## src/rtl/gerador_comandos_pkg.sv

```systemverilog
// Shared types for the lighting-control command generator.
package pkg_comandos;

    typedef enum logic [1:0] {
        OCIOSO      = 2'd0,
        PRESSIONADO = 2'd1,
        SEGURANDO   = 2'd2
    } estado_t;

endpackage

```

## src/rtl/filtro_debounce.sv

```systemverilog
// Two-flop synchronizer followed by a run-length debounce filter.
module filtro_debounce #(
    parameter int unsigned DEBOUNCE_CYC = 1000
) (
    input  logic clk,
    input  logic rst,
    input  logic entrada,
    output logic saida
);

    localparam int unsigned CW = (DEBOUNCE_CYC > 1) ? $clog2(DEBOUNCE_CYC) : 1;

    logic          sync1;
    logic          sync2;
    logic [CW-1:0] cnt;

    always_ff @(posedge clk) begin
        if (rst) begin
            sync1 <= 1'b0;
            sync2 <= 1'b0;
            saida <= 1'b0;
            cnt   <= '0;
        end else begin
            sync1 <= entrada;
            sync2 <= sync1;
            // Any sample agreeing with the stable level restarts the run.
            if (sync2 != saida) begin
                if (cnt == CW'(DEBOUNCE_CYC - 1)) begin
                    saida <= sync2;
                    cnt   <= '0;
                end else begin
                    cnt <= cnt + CW'(1);
                end
            end else begin
                cnt <= '0;
            end
        end
    end

endmodule

```

## src/rtl/gerador_comandos.sv

```systemverilog
// Builds the a/b/c/d commands for the lighting FSM from button, sensor and auto-off timer.
module gerador_comandos
    import pkg_comandos::*;
#(
    parameter int unsigned DEBOUNCE_CYC   = 1000,
    parameter int unsigned LONG_PRESS_CYC = 300000,
    parameter int unsigned TIMEOUT_CYC    = 500000
) (
    input  logic clk,
    input  logic rst,
    input  logic botao,
    input  logic sensor,
    input  logic enable_sub_3,
    output logic a,
    output logic b,
    output logic c,
    output logic d
);

    localparam int unsigned PW = (LONG_PRESS_CYC > 1) ? $clog2(LONG_PRESS_CYC) : 1;
    localparam int unsigned TW = (TIMEOUT_CYC > 1) ? $clog2(TIMEOUT_CYC) : 1;

    logic bt;
    logic presenca;

    filtro_debounce #(.DEBOUNCE_CYC(DEBOUNCE_CYC)) u_filtro_botao (
        .clk(clk), .rst(rst), .entrada(botao), .saida(bt)
    );

    filtro_debounce #(.DEBOUNCE_CYC(DEBOUNCE_CYC)) u_filtro_sensor (
        .clk(clk), .rst(rst), .entrada(sensor), .saida(presenca)
    );

    always_ff @(posedge clk) begin
        if (rst) d <= 1'b0;
        else     d <= presenca;
    end

    estado_t       estado, prox_estado;
    logic [PW-1:0] cnt_press, prox_cnt;
    logic          a_prox, b_prox;
    logic          longo;

    assign longo = (cnt_press == PW'(LONG_PRESS_CYC - 1));

    always_ff @(posedge clk) begin
        if (rst) begin
            estado    <= OCIOSO;
            cnt_press <= '0;
            a         <= 1'b0;
            b         <= 1'b0;
        end else begin
            estado    <= prox_estado;
            cnt_press <= prox_cnt;
            a         <= a_prox;
            b         <= b_prox;
        end
    end

    always_comb begin
        prox_estado = estado;
        prox_cnt    = cnt_press;
        unique case (estado)
            OCIOSO: begin
                if (bt) begin
                    prox_estado = PRESSIONADO;
                    prox_cnt    = '0;
                end
            end
            PRESSIONADO: begin
                if (!bt)        prox_estado = OCIOSO;
                else if (longo) prox_estado = SEGURANDO;
                else            prox_cnt    = cnt_press + PW'(1);
            end
            SEGURANDO: begin
                if (!bt) prox_estado = OCIOSO;
            end
            default: prox_estado = OCIOSO;
        endcase
    end

    // Pulses are computed here and registered with the state so a/b come straight from flops.
    always_comb begin
        a_prox = 1'b0;
        b_prox = 1'b0;
        if (estado == PRESSIONADO) begin
            a_prox = bt && longo;
            b_prox = !bt;
        end
    end

    logic [TW-1:0] cnt_tempo;

    always_ff @(posedge clk) begin
        if (rst || !enable_sub_3 || d) begin
            cnt_tempo <= '0;
            c         <= 1'b0;
        end else if (cnt_tempo == TW'(TIMEOUT_CYC - 1)) begin
            cnt_tempo <= '0;
            c         <= 1'b1;
        end else begin
            cnt_tempo <= cnt_tempo + TW'(1);
            c         <= 1'b0;
        end
    end

endmodule

```

## config.mk

```make
export PLATFORM = asap7
export DESIGN_NAME = gerador_comandos
export DESIGN_NICKNAME = d
export VERILOG_FILES = /design/src/rtl/gerador_comandos_pkg.sv /design/src/rtl/filtro_debounce.sv /design/src/rtl/gerador_comandos.sv
export SDC_FILE = /design/constraint.sdc
export NUM_CORES = 1
export LEC_CHECK = 0
export ABC_CLOCK_PERIOD_IN_PS = 490
export CAP_MARGIN = 0
export CELL_PAD_IN_SITES_DETAIL_PLACEMENT = 2
export CELL_PAD_IN_SITES_GLOBAL_PLACEMENT = 2
export CORE_ASPECT_RATIO = 0.75
export CORE_MARGIN = 1.5
export CORE_UTILIZATION = 40
export CORNER = TC
export CTS_CLUSTER_DIAMETER = 25
export DETAILED_ROUTE_END_ITERATION = 7
export DONT_BUFFER_PORTS = 1
export HOLD_SLACK_MARGIN = 12.0
export PLACE_DENSITY_LB_ADDON = 0.15
export SLEW_MARGIN = 25
export SYNTH_ARGS = -nofsm -noshare
export SYNTH_HDL_FRONTEND = slang
export SYNTH_SLANG_ARGS = --single-unit
export TNS_END_PERCENT = 5
```

## constraint.sdc

```tcl
# times in ps, capacitances in fF
create_clock -name clk -period 490 [get_ports clk]
set_input_delay 98 -clock clk [delete_from_list [all_inputs] [get_ports clk]]
set_output_delay 98 -clock clk [all_outputs]
set_load 2 [all_outputs]
```

==> results of run 1 <==
## kinds of logic after synthesis
group / after synthesis
and+or+nand+nor: 184
DFF: 70
buffers and inverters: 43
xor gates and xnor gates: 9
AOI/OAI and AO/OA: 46
## flip-flops by register name (all words and copies together), names as in the netlist
register / count
estado: 2
u_filtro_botao.sync1: 1
u_filtro_sensor.sync1: 1
cnt_tempo: 19
u_filtro_sensor.cnt: 10
u_filtro_botao.saida: 1
u_filtro_sensor.sync2: 1
cnt_press: 19
a: 1
u_filtro_botao.sync2: 1
u_filtro_sensor.saida: 1
d: 1
u_filtro_botao.cnt: 10
c: 1
b: 1
## critical path, stage by stage, from the launching register on
cell                  delay, ps
DFFHQNx1_ASAP7_75t_R         68
OR3x1_ASAP7_75t_R            52
OR4x1_ASAP7_75t_R            58
OA31x2_ASAP7_75t_R           68
OA21x2_ASAP7_75t_R           50
AOI21x1_ASAP7_75t_R          14
## per-stage QoR
stage	power (W)	util [%]	instances	hold slack, ps	setup slack [ps]
floorplan	0.000182	-	352	48.9	175
global placement	0.000182	41.9	409	48.6	166
detailed placement	0.000182	41.9	409	48.8	161
CTS	0.000287	43.2	425	24.7	163
global route	0.000292	43.2	425	22.1	154
finish	0.000283	43.2	425	26.4	155
## final cells by class
cell class / instances / area [sq um]
tap: 68 / 1.98
clock inverter: 5 / 0.394
timing repair buffer: 1 / 0.0875
clock buffer: 11 / 1.15
multi-input combinational: 239 / 23.9
sequential: 70 / 20.4
inverter: 31 / 1.36
fill: 670 / 64.7
## layout by cell type, fill, tap and decap left out, types with 2 or more instances in the layout
cell type / n
OA211x2_ASAP7_75t_R: 3
OA21x2_ASAP7_75t_R: 5
BUFx4_ASAP7_75t_R: 9
AND4x1_ASAP7_75t_R: 15
OA31x2_ASAP7_75t_R: 2
XOR2x2_ASAP7_75t_R: 8
INVx3_ASAP7_75t_R: 4
OR2x2_ASAP7_75t_R: 15
INVx1_ASAP7_75t_R: 31
BUFx4f_ASAP7_75t_R: 2
AOI21x1_ASAP7_75t_R: 4
OAI21x1_ASAP7_75t_R: 14
AND3x1_ASAP7_75t_R: 40
OR3x1_ASAP7_75t_R: 18
DFFHQNx1_ASAP7_75t_R: 70
NOR3x1_ASAP7_75t_R: 4
OAI22x1_ASAP7_75t_R: 5
NAND2x1_ASAP7_75t_R: 34
OR5x1_ASAP7_75t_R: 7
OR4x1_ASAP7_75t_R: 16
AND2x2_ASAP7_75t_R: 19
NOR2x1_ASAP7_75t_R: 15
AO21x1_ASAP7_75t_R: 10
AO32x1_ASAP7_75t_R: 2
## power breakdown
group | leakage, nW | internal, W | switching [W] | total, W
registers | 15.3 | 0.000169 | 0.000000824 | 0.000170
clock network | 1.78 | 0.0000449 | 0.0000632 | 0.000108
logic | 25.3 | 0.00000226 | 0.00000288 | 0.00000517
total | 42.5 | 0.000216 | 0.0000669 | 0.000283
## per-layer routing
metal / vias to the layer above / track usage [%]
M1: 1221 / -
M2: 1666 / 13.4
M3: 53 / 9.82
M4: 14 / 2.05
M5: 0 / 1.51
M6: 0 / 0
M7: - / 0
## worst max path at each step
stage | to | start | cells after the start
6_report | cnt_press[2] | cnt_press[3] | 5
4_1_cts | cnt_press[2] | cnt_press[3] | 5
5_1_grt | cnt_press[2] | cnt_press[3] | 5
3_5_place_dp | cnt_press[2] | cnt_press[3] | 5
3_3_place_gp | cnt_press[2] | cnt_press[3] | 5
2_1_floorplan | cnt_tempo[17] | rst | 7
==> results.yml, run 1 <==
outcome:
  outcome: "finished clean"
placement:
  place_area_sq_um: 47.7
  numPortBuffers: 0
  routabilityCongestion: 0.538
  dp.final_hpwl_um: 565
setup_path:
  end_kind: "register"
  crit_arrival_ps: 385
  worstPathRequired_ps: 540
  path_class: "register to register"
  reg2reg_slack_ps: 155
  rr_endpoint: "cnt_press[2]"
  worstRegToRegCells: 5
  reg2reg_from: "cnt_press[3]"
  crit_fanout: 22
  worstSetupStartpointType: "register"
yosys:
  seq_area_frac_synth_pct: 43.8
  synth_nets: 357
  yosys.area_share.xor_xnor_pct: 3.13
  synth_compound_area_share_pct: 11.6
  post_synth_main_area_contributors: "DFFHQNx1_ASAP7_75t_R, AND3x1_ASAP7_75t_R, NAND2x1_ASAP7_75t_R, AND2x2_ASAP7_75t_R, OAI21x1_ASAP7_75t_R"
  post-synth-top-area-fraction_pct: 43.8
  area_share_of_and_or_nand_nor_cells_after_synthesis_pct: 36.6
  synthFlopType: "DFFHQNx1_ASAP7_75t_R"
  syn_inst: 352
  yosys_warnings: 1
  postSynthRegisterBits: 70
  avgSynthCellArea_sq_um: 0.132
  yosys.cell_count.top_type: "DFFHQNx1_ASAP7_75t_R"
  synth_comb_area_leader: "simple AND/OR/NAND/NOR gates"
  asyncSetResetFlopFracSynth_pct: 0
  synth.distinct_cells: 26
  post_synth_fa_ha_maj_area_fraction_pct: 0
  synth_area_sq_um: 46.6
  synth.top_cells.by_count: "DFFHQNx1_ASAP7_75t_R, AND3x1_ASAP7_75t_R, NAND2x1_ASAP7_75t_R"
  synth_top_cell_by_area: "DFFHQNx1_ASAP7_75t_R"
hold_path:
  min_from: "rst"
  worstHoldPathType: "input pin to register"
  cell_depth_of_the_worst_min_delay_path: 1
  whs_endpoint: "d"
routing:
  totalWireLength_um: 808
  avgViaCountPerCell: 6.95
  dr.pass1.iters: 2
  m4RoutedLength_um: 35
  detailroute.via_count: 2954
  detailroute.wirelength.m3_um: 352
  drt_iter0_markers: 97
  wl_per_cell_um: 1.90
  highest-signal-layer: "M5"
  drc: 0
  wl_m2_um: 406
  detail-route-antenna-nets: 0
floorplanning:
  fp.dieArea_sq_um: 191
  top_level_ports: 9
  die_height_um: 12.3
  rows: 34
  core_area_sq_um: 114
  start_util_pct: 40.8
  floorplan.die.width_um: 15.5
clock_network:
  clkSlewWorstSetupHoldPaths_ps: 23
  cts_htree_levels: 3
  post_cts_hold_buffer_count: 0
  cts-buffers-inserted: 9
  clock_tree_from_tritoncts: "done"
  clockRootBuffer: "BUFx4_ASAP7_75t_R"
  cts_max_path_buffers: 2
  cts_post_setup_buffers_inserted: 0
  clk_latency_ps: 64
  post_cts.resized_instances: 0
  tritoncts_num_sinks: 70
flow_run:
  max_capacitance_violation_total: 0
sta:
  setup_viol: 0
  rsz0062_at_grt: "false"
  clock-skew-final_ps: 4.16
  max_slew.worst_pin.slew_ps: 132
  max-slew-margin-rel_pct: 58.7
  finalCriticalPeriod_ps: 335
  timing.final.hold_violations: 0
  min_period_over_period_pct: 68.3
  fmax_ghz: 2.99
  finalMaxSlewViolations: 0
  setup_total_negative_slack_ps: 0
grt:
  gr-usage-all-layers_pct: 5.47
  vias_in_the_first_global_route: 2900
  grt.overflow.total: 0
  grt_pass1_wl_mm: 1.37
  pin_count_of_the_biggest_net_entering_global_routing: 25
final_layout:
  design_area_sq_um: 49.3
  fin_nets: 357
  layout-drive-gt1-share_pct: 19.9
  diode_count: 0
  area_delta_synth_final_pct: 5.82
power:
  max-vdd-ir-drop_mv: 1.45
  power.density_mw_per_mm2: 5740
  leakagePower_nw: 42.5
Note: power is estimated with default switching activity, not from simulation.
==> inputs of run 2 (changes only) <==
- ABC_CLOCK_PERIOD_IN_PS: 490 -> 300
- CORE_UTILIZATION: 40 -> 38
- clock period: 490 -> 300 ps (I/O delays scaled with it)
==> results.yml, run 2 (synthesis results as in run 1) <==
routing:
  detailroute.wirelength.m3_um: 402
  avgViaCountPerCell: 6.92
  wl_m2_um: 462
  drc: 0
  m4RoutedLength_um: 40
  detail-route-antenna-nets: 0
  detailroute.via_count: 3182
  totalWireLength_um: 923
  wl_per_cell_um: 2.01
  highest-signal-layer: "M5"
  dr.pass1.iters: 4
  drt_iter0_markers: 62
sta:
  max_slew.worst_pin.slew_ps: 122
  finalWorstSetupSlack_ps: 10.7
  finalMaxSlewViolations: 0
  timing.final.hold_violations: 0
  max-slew-margin-rel_pct: 61.8
  hold_slack_ps: 16.9
  setup_viol: 0
  fmax_ghz: 3.46
  finalCriticalPeriod_ps: 289
  clock-skew-final_ps: 4.26
  min_period_over_period_pct: 96.4
  rsz0062_at_grt: "false"
placement:
  place_area_sq_um: 50.3
  numPortBuffers: 0
  dp.final_hpwl_um: 653
  routabilityCongestion: 0.529
  pre_cts_slack_ps: 13.9
power:
  comb_power_share_pct: 2.5
  clockPowerShare_pct: 42.5
  power.internal_w: 0.000383
  p_sw_share_pct: 23.7
  seqPwrFrac_pct: 55.0
  power.density_mw_per_mm2: 9550
  leakagePower_nw: 49.4
  power_dissipated_by_switching_net_loads_w: 0.000119
  max-vdd-ir-drop_mv: 4.09
floorplanning:
  rows: 35
  start_util_pct: 38.7
  fp.dieArea_sq_um: 199
  top_level_ports: 9
  core_area_sq_um: 120
  die_height_um: 12.6
  floorplan.die.width_um: 15.8
setup_path:
  worstPathRequired_ps: 360
  worstRegToRegCells: 6
  worstSetupStartpointType: "register"
  rr_endpoint: "cnt_tempo[1]"
  reg2reg_from: "cnt_tempo[4]"
  path_class: "register to register"
  end_kind: "register"
  crit_fanout: 17
  crit_arrival_ps: 349
  reg2reg_slack_ps: 11
grt:
  grt.overflow.total: 0
  gr-usage-all-layers_pct: 5.80
  pin_count_of_the_biggest_net_entering_global_routing: 25
  vias_in_the_first_global_route: 3077
  grt_pass1_wl_mm: 1.48
hold_path:
  min_from: "enable_sub_3"
  worstHoldPathType: "input pin to register"
  whs_endpoint: "cnt_tempo[4]"
  cell_depth_of_the_worst_min_delay_path: 2
clock_network:
  clkSlewWorstSetupHoldPaths_ps: 26
  clockRootBuffer: "BUFx4_ASAP7_75t_R"
  clk_latency_ps: 64
  cts_post_setup_buffers_inserted: 0
  cts_htree_levels: 3
  post_cts_hold_buffer_count: 4
  post_cts.resized_instances: 0
  tritoncts_num_sinks: 70
  cts-buffers-inserted: 9
  clock_tree_from_tritoncts: "done"
  cts_max_path_buffers: 2
final_layout:
  fin_nets: 390
  n_fill_cell: 730
  area_delta_synth_final_pct: 13.0
  layout_commonest_cell: "DFFHQNx1_ASAP7_75t_R"
  diode_count: 0
  mostFrequentLayoutCells: "DFFHQNx1_ASAP7_75t_R, AND3x1_ASAP7_75t_R, NAND2x1_ASAP7_75t_R"
  design_area_sq_um: 52.6
  layout-drive-gt1-share_pct: 26.7
  reg_top3: "cnt_press x19, cnt_tempo x19"
outcome:
  outcome: "finished clean"
flow_run:
  max_capacitance_violation_total: 0
-- run 2: changes by cell type in the layout (fill, tap and decap cells not counted), sizes merged --
cell	before	now
BUF	12	45
-- run 2: routing by layer --
metal | track usage [%] | vias to the layer above
M3 | 10.3 | 104
M2 | 14.7 | 1766
M4 | 2.01 | 25
M1 | - | 1287
M6 | 0 | 0
M7 | 0 | -
M5 | 1.50 | 0
-- run 2: layout make-up --
type,count,area [sq um],share of cell area [%]
clock buffers,11,1.47,2.80
clock inverters,5,0.467,0.887
inverters,31,1.36,2.58
multi-input cells,239,23.9,45.4
flip-flops and latches,70,20.4,38.8
well taps,70,2.04,3.88
repair buffers,34,2.96,5.63
-- run 2: worst max path at each step --
stage / startpoint / to / slack [ps] / cells after the start
after detailed placement: cnt_tempo[4] / cnt_tempo[15] / 14 / 6
after floorplan: cnt_tempo[0] / cnt_tempo[17] / -8 / 5
after CTS: cnt_tempo[4] / cnt_tempo[1] / 14 / 6
final: cnt_tempo[4] / cnt_tempo[1] / 11 / 6
after global routing: cnt_tempo[4] / cnt_tempo[1] / 3 / 6
after global placement: cnt_tempo[4] / cnt_tempo[15] / 16 / 6
-- run 2: stage by stage --
step	cells	total power, W	TNS [ps]	util [%]
2_1_floorplan	352	0.000298	-7.99	-
3_3_place_gp	439	0.000298	0	41.8
4_1_cts	459	0.000506	0	43.6
5_1_grt	460	0.000515	0	43.7
3_5_place_dp	439	0.000298	0	41.8
6_report	460	0.000502	0	43.7
-- run 2: power by group through the flow --
stage	Combinational (W)	Sequential (W)	Clock, W
after global routing	0.0000133	0.000276	0.000225
after floorplan	0.00000932	0.000289	0
after detailed placement	0.00000993	0.000288	0
after CTS	0.0000124	0.000276	0.000217
final	0.0000126	0.000276	0.000214
after global placement	0.00000976	0.000288	0
-- run 2: critical path, stage by stage, from the launching register on --
cell and delay [ps]:
DFFHQNx1_ASAP7_75t_R 58, OR5x1_ASAP7_75t_R 57, BUFx3_ASAP7_75t_R 27, INVx1_ASAP7_75t_R 10, AND4x1_ASAP7_75t_R 33, NOR2x1_ASAP7_75t_R 52, AND2x2_ASAP7_75t_R 44
==> inputs of run 3 (changes only) <==
- GPL_TIMING_DRIVEN: not set -> 0
==> results.yml, run 3 (synthesis results as in run 1) <==
clock_network:
  cts_htree_levels: 3
  clock_tree_from_tritoncts: "done"
  clkSlewWorstSetupHoldPaths_ps: 23
  clk_latency_ps: 63
  tritoncts_num_sinks: 70
  clockRootBuffer: "BUFx4_ASAP7_75t_R"
  cts_max_path_buffers: 2
  cts-buffers-inserted: 9
setup_path:
  cp_slowest_cell: "OR5x1_ASAP7_75t_R"
  cpLargestDelayFamily: "simple AND/OR/NAND/NOR gates"
  reg2reg_slack_ps: 3
  worstSetupStartpointType: "register"
  crit_arrival_ps: 348
  crit_fanout: 5
  rr_endpoint: "cnt_tempo[15]"
  worstPathRequired_ps: 351
  end_kind: "register"
  slowest_delay_ps: 65
  reg2reg_from: "cnt_tempo[3]"
  critical_path.n_buffers_inverters: 1
  worstRegToRegCells: 6
  cells_traversed_along_the_worst_timing_path: "OR5x1, OR5x1, BUFx3, OR3x1, NAND2x1, AND3x1"
  most_frequent_cell_on_critical_path: "OR5x1_ASAP7_75t_R"
  path_class: "register to register"
final_layout:
  layout-drive-gt1-share_pct: 26.6
  fin_nets: 388
  instances_no_fill: 457
  mostFrequentLayoutCells: "DFFHQNx1_ASAP7_75t_R, AND3x1_ASAP7_75t_R, NAND2x1_ASAP7_75t_R"
  area_delta_synth_final_pct: 12.1
  final_core_util_pct: 43.4
  layout_commonest_cell: "DFFHQNx1_ASAP7_75t_R"
  reg_top3: "cnt_press x19, cnt_tempo x19"
  design_area_sq_um: 52.2
  diode_count: 0
power:
  power_dissipated_by_switching_net_loads_w: 0.000107
  max-vdd-ir-drop_mv: 2.91
  p_sw_share_pct: 21.8
  clockPowerShare_pct: 41.3
  power.density_mw_per_mm2: 9460
  leakagePower_nw: 47.9
  comb_power_share_pct: 2.7
  seqPwrFrac_pct: 56.0
  power.internal_w: 0.000386
hold_path:
  cell_depth_of_the_worst_min_delay_path: 2
  worstHoldPathType: "input pin to register"
  min_from: "enable_sub_3"
  whs_endpoint: "cnt_tempo[3]"
grt:
  pin_count_of_the_biggest_net_entering_global_routing: 12
  vias_in_the_first_global_route: 3040
  grt.overflow.total: 0
  grt_pass1_wl_mm: 1.49
  gr-usage-all-layers_pct: 5.80
sta:
  finalMaxSlewViolations: 0
  fmax_ghz: 3.37
  rsz0062_at_grt: "true"
  min_period_over_period_pct: 99.0
  clock-skew-final_ps: 3.91
  max_slew.worst_pin.slew_ps: 68.1
  finalCriticalPeriod_ps: 297
  max-slew-margin-rel_pct: 78.7
  setup_viol: 0
  hold_slack_ps: 16.9
  finalWorstSetupSlack_ps: 2.89
  timing.final.hold_violations: 0
routing:
  avgViaCountPerCell: 6.92
  dr.pass1.iters: 2
  drt_iter0_markers: 53
  detail-route-antenna-nets: 0
  m4RoutedLength_um: 44
  wl_per_cell_um: 2.03
  wl_m2_um: 479
  detailroute.wirelength.m3_um: 391
  drc: 0
  totalWireLength_um: 928
  detailroute.via_count: 3163
floorplanning:
  rows: 35
  start_util_pct: 38.7
  core_area_sq_um: 120
  fp.dieArea_sq_um: 199
  top_level_ports: 9
  die_height_um: 12.6
  floorplan.die.width_um: 15.8
placement:
  dp.final_hpwl_um: 648
  routabilityCongestion: 0.523
  dp.cells: 422
  numPortBuffers: 0
  place_area_sq_um: 48.6
  pre_cts_slack_ps: -29.0
flow_run:
  max_capacitance_violation_total: 0
outcome:
  outcome: "finished clean"
==> run 3: layer usage <==
layer / share of wire, % / track usage (%)
M7: 0 / 0
M4: 4.7 / 2.39
M3: 42 / 9.73
M6: 0 / 0
M2: 52 / 15.4
M5: 1.2 / 1.17
==> run 3: how the worst max path moves through the flow <==
stage | start | depth (start not counted) | end | slack [ps]
2_1_floorplan | cnt_tempo[0] | 5 | cnt_tempo[17] | -8
3_3_place_gp | cnt_tempo[0] | 5 | cnt_tempo[17] | -25
3_5_place_dp | cnt_tempo[0] | 5 | cnt_tempo[17] | -29
4_1_cts | cnt_press[8] | 6 | cnt_press[3] | 0.05
5_1_grt | cnt_tempo[0] | 6 | cnt_tempo[15] | -3
6_report | cnt_tempo[3] | 6 | cnt_tempo[15] | 3
==> run 3: power by group through the flow <==
stage	clock, W	combinational, W	sequential [W]
global route	0.000216	0.0000140	0.000277
CTS	0.000209	0.0000125	0.000277
floorplan	0	0.00000932	0.000289
global placement	0	0.0000111	0.000289
detailed placement	0	0.0000111	0.000289
finish	0.000204	0.0000133	0.000277
==> run 3: timing repair <==
action / CTS / global route
hold buffers: 2 / 2
endpoints found under the setup margin: 22 / 12
gates cloned: 0 / 0
setup buffers: 9 / 7
gates resized for setup: 1 / 2
hold endpoints to repair: 2 / 2
pin swaps: 6 / 5
==> run 3: per-stage QoR <==
stage	power [W]	setup TNS (ps)
after floorplan	0.000298	-7.99
after global placement	0.000300	-269
after global routing	0.000507	-4.22
after detailed placement	0.000300	-253
final	0.000494	0
after CTS	0.000498	0
==> run 3: area by class of cell <==
| class | count | area, sq um |
|---|---|---|
| Clock inverter | 2 | 0.146 |
| Inverter | 31 | 1.36 |
| Multi-Input combinational cell | 239 | 24.0 |
| Fill cell | 760 | 68.2 |
| Clock buffer | 13 | 1.66 |
| Buffer | 12 | 0.933 |
| Sequential cell | 70 | 20.4 |
| Tap cell | 70 | 2.04 |
| Timing Repair Buffer | 20 | 1.69 |
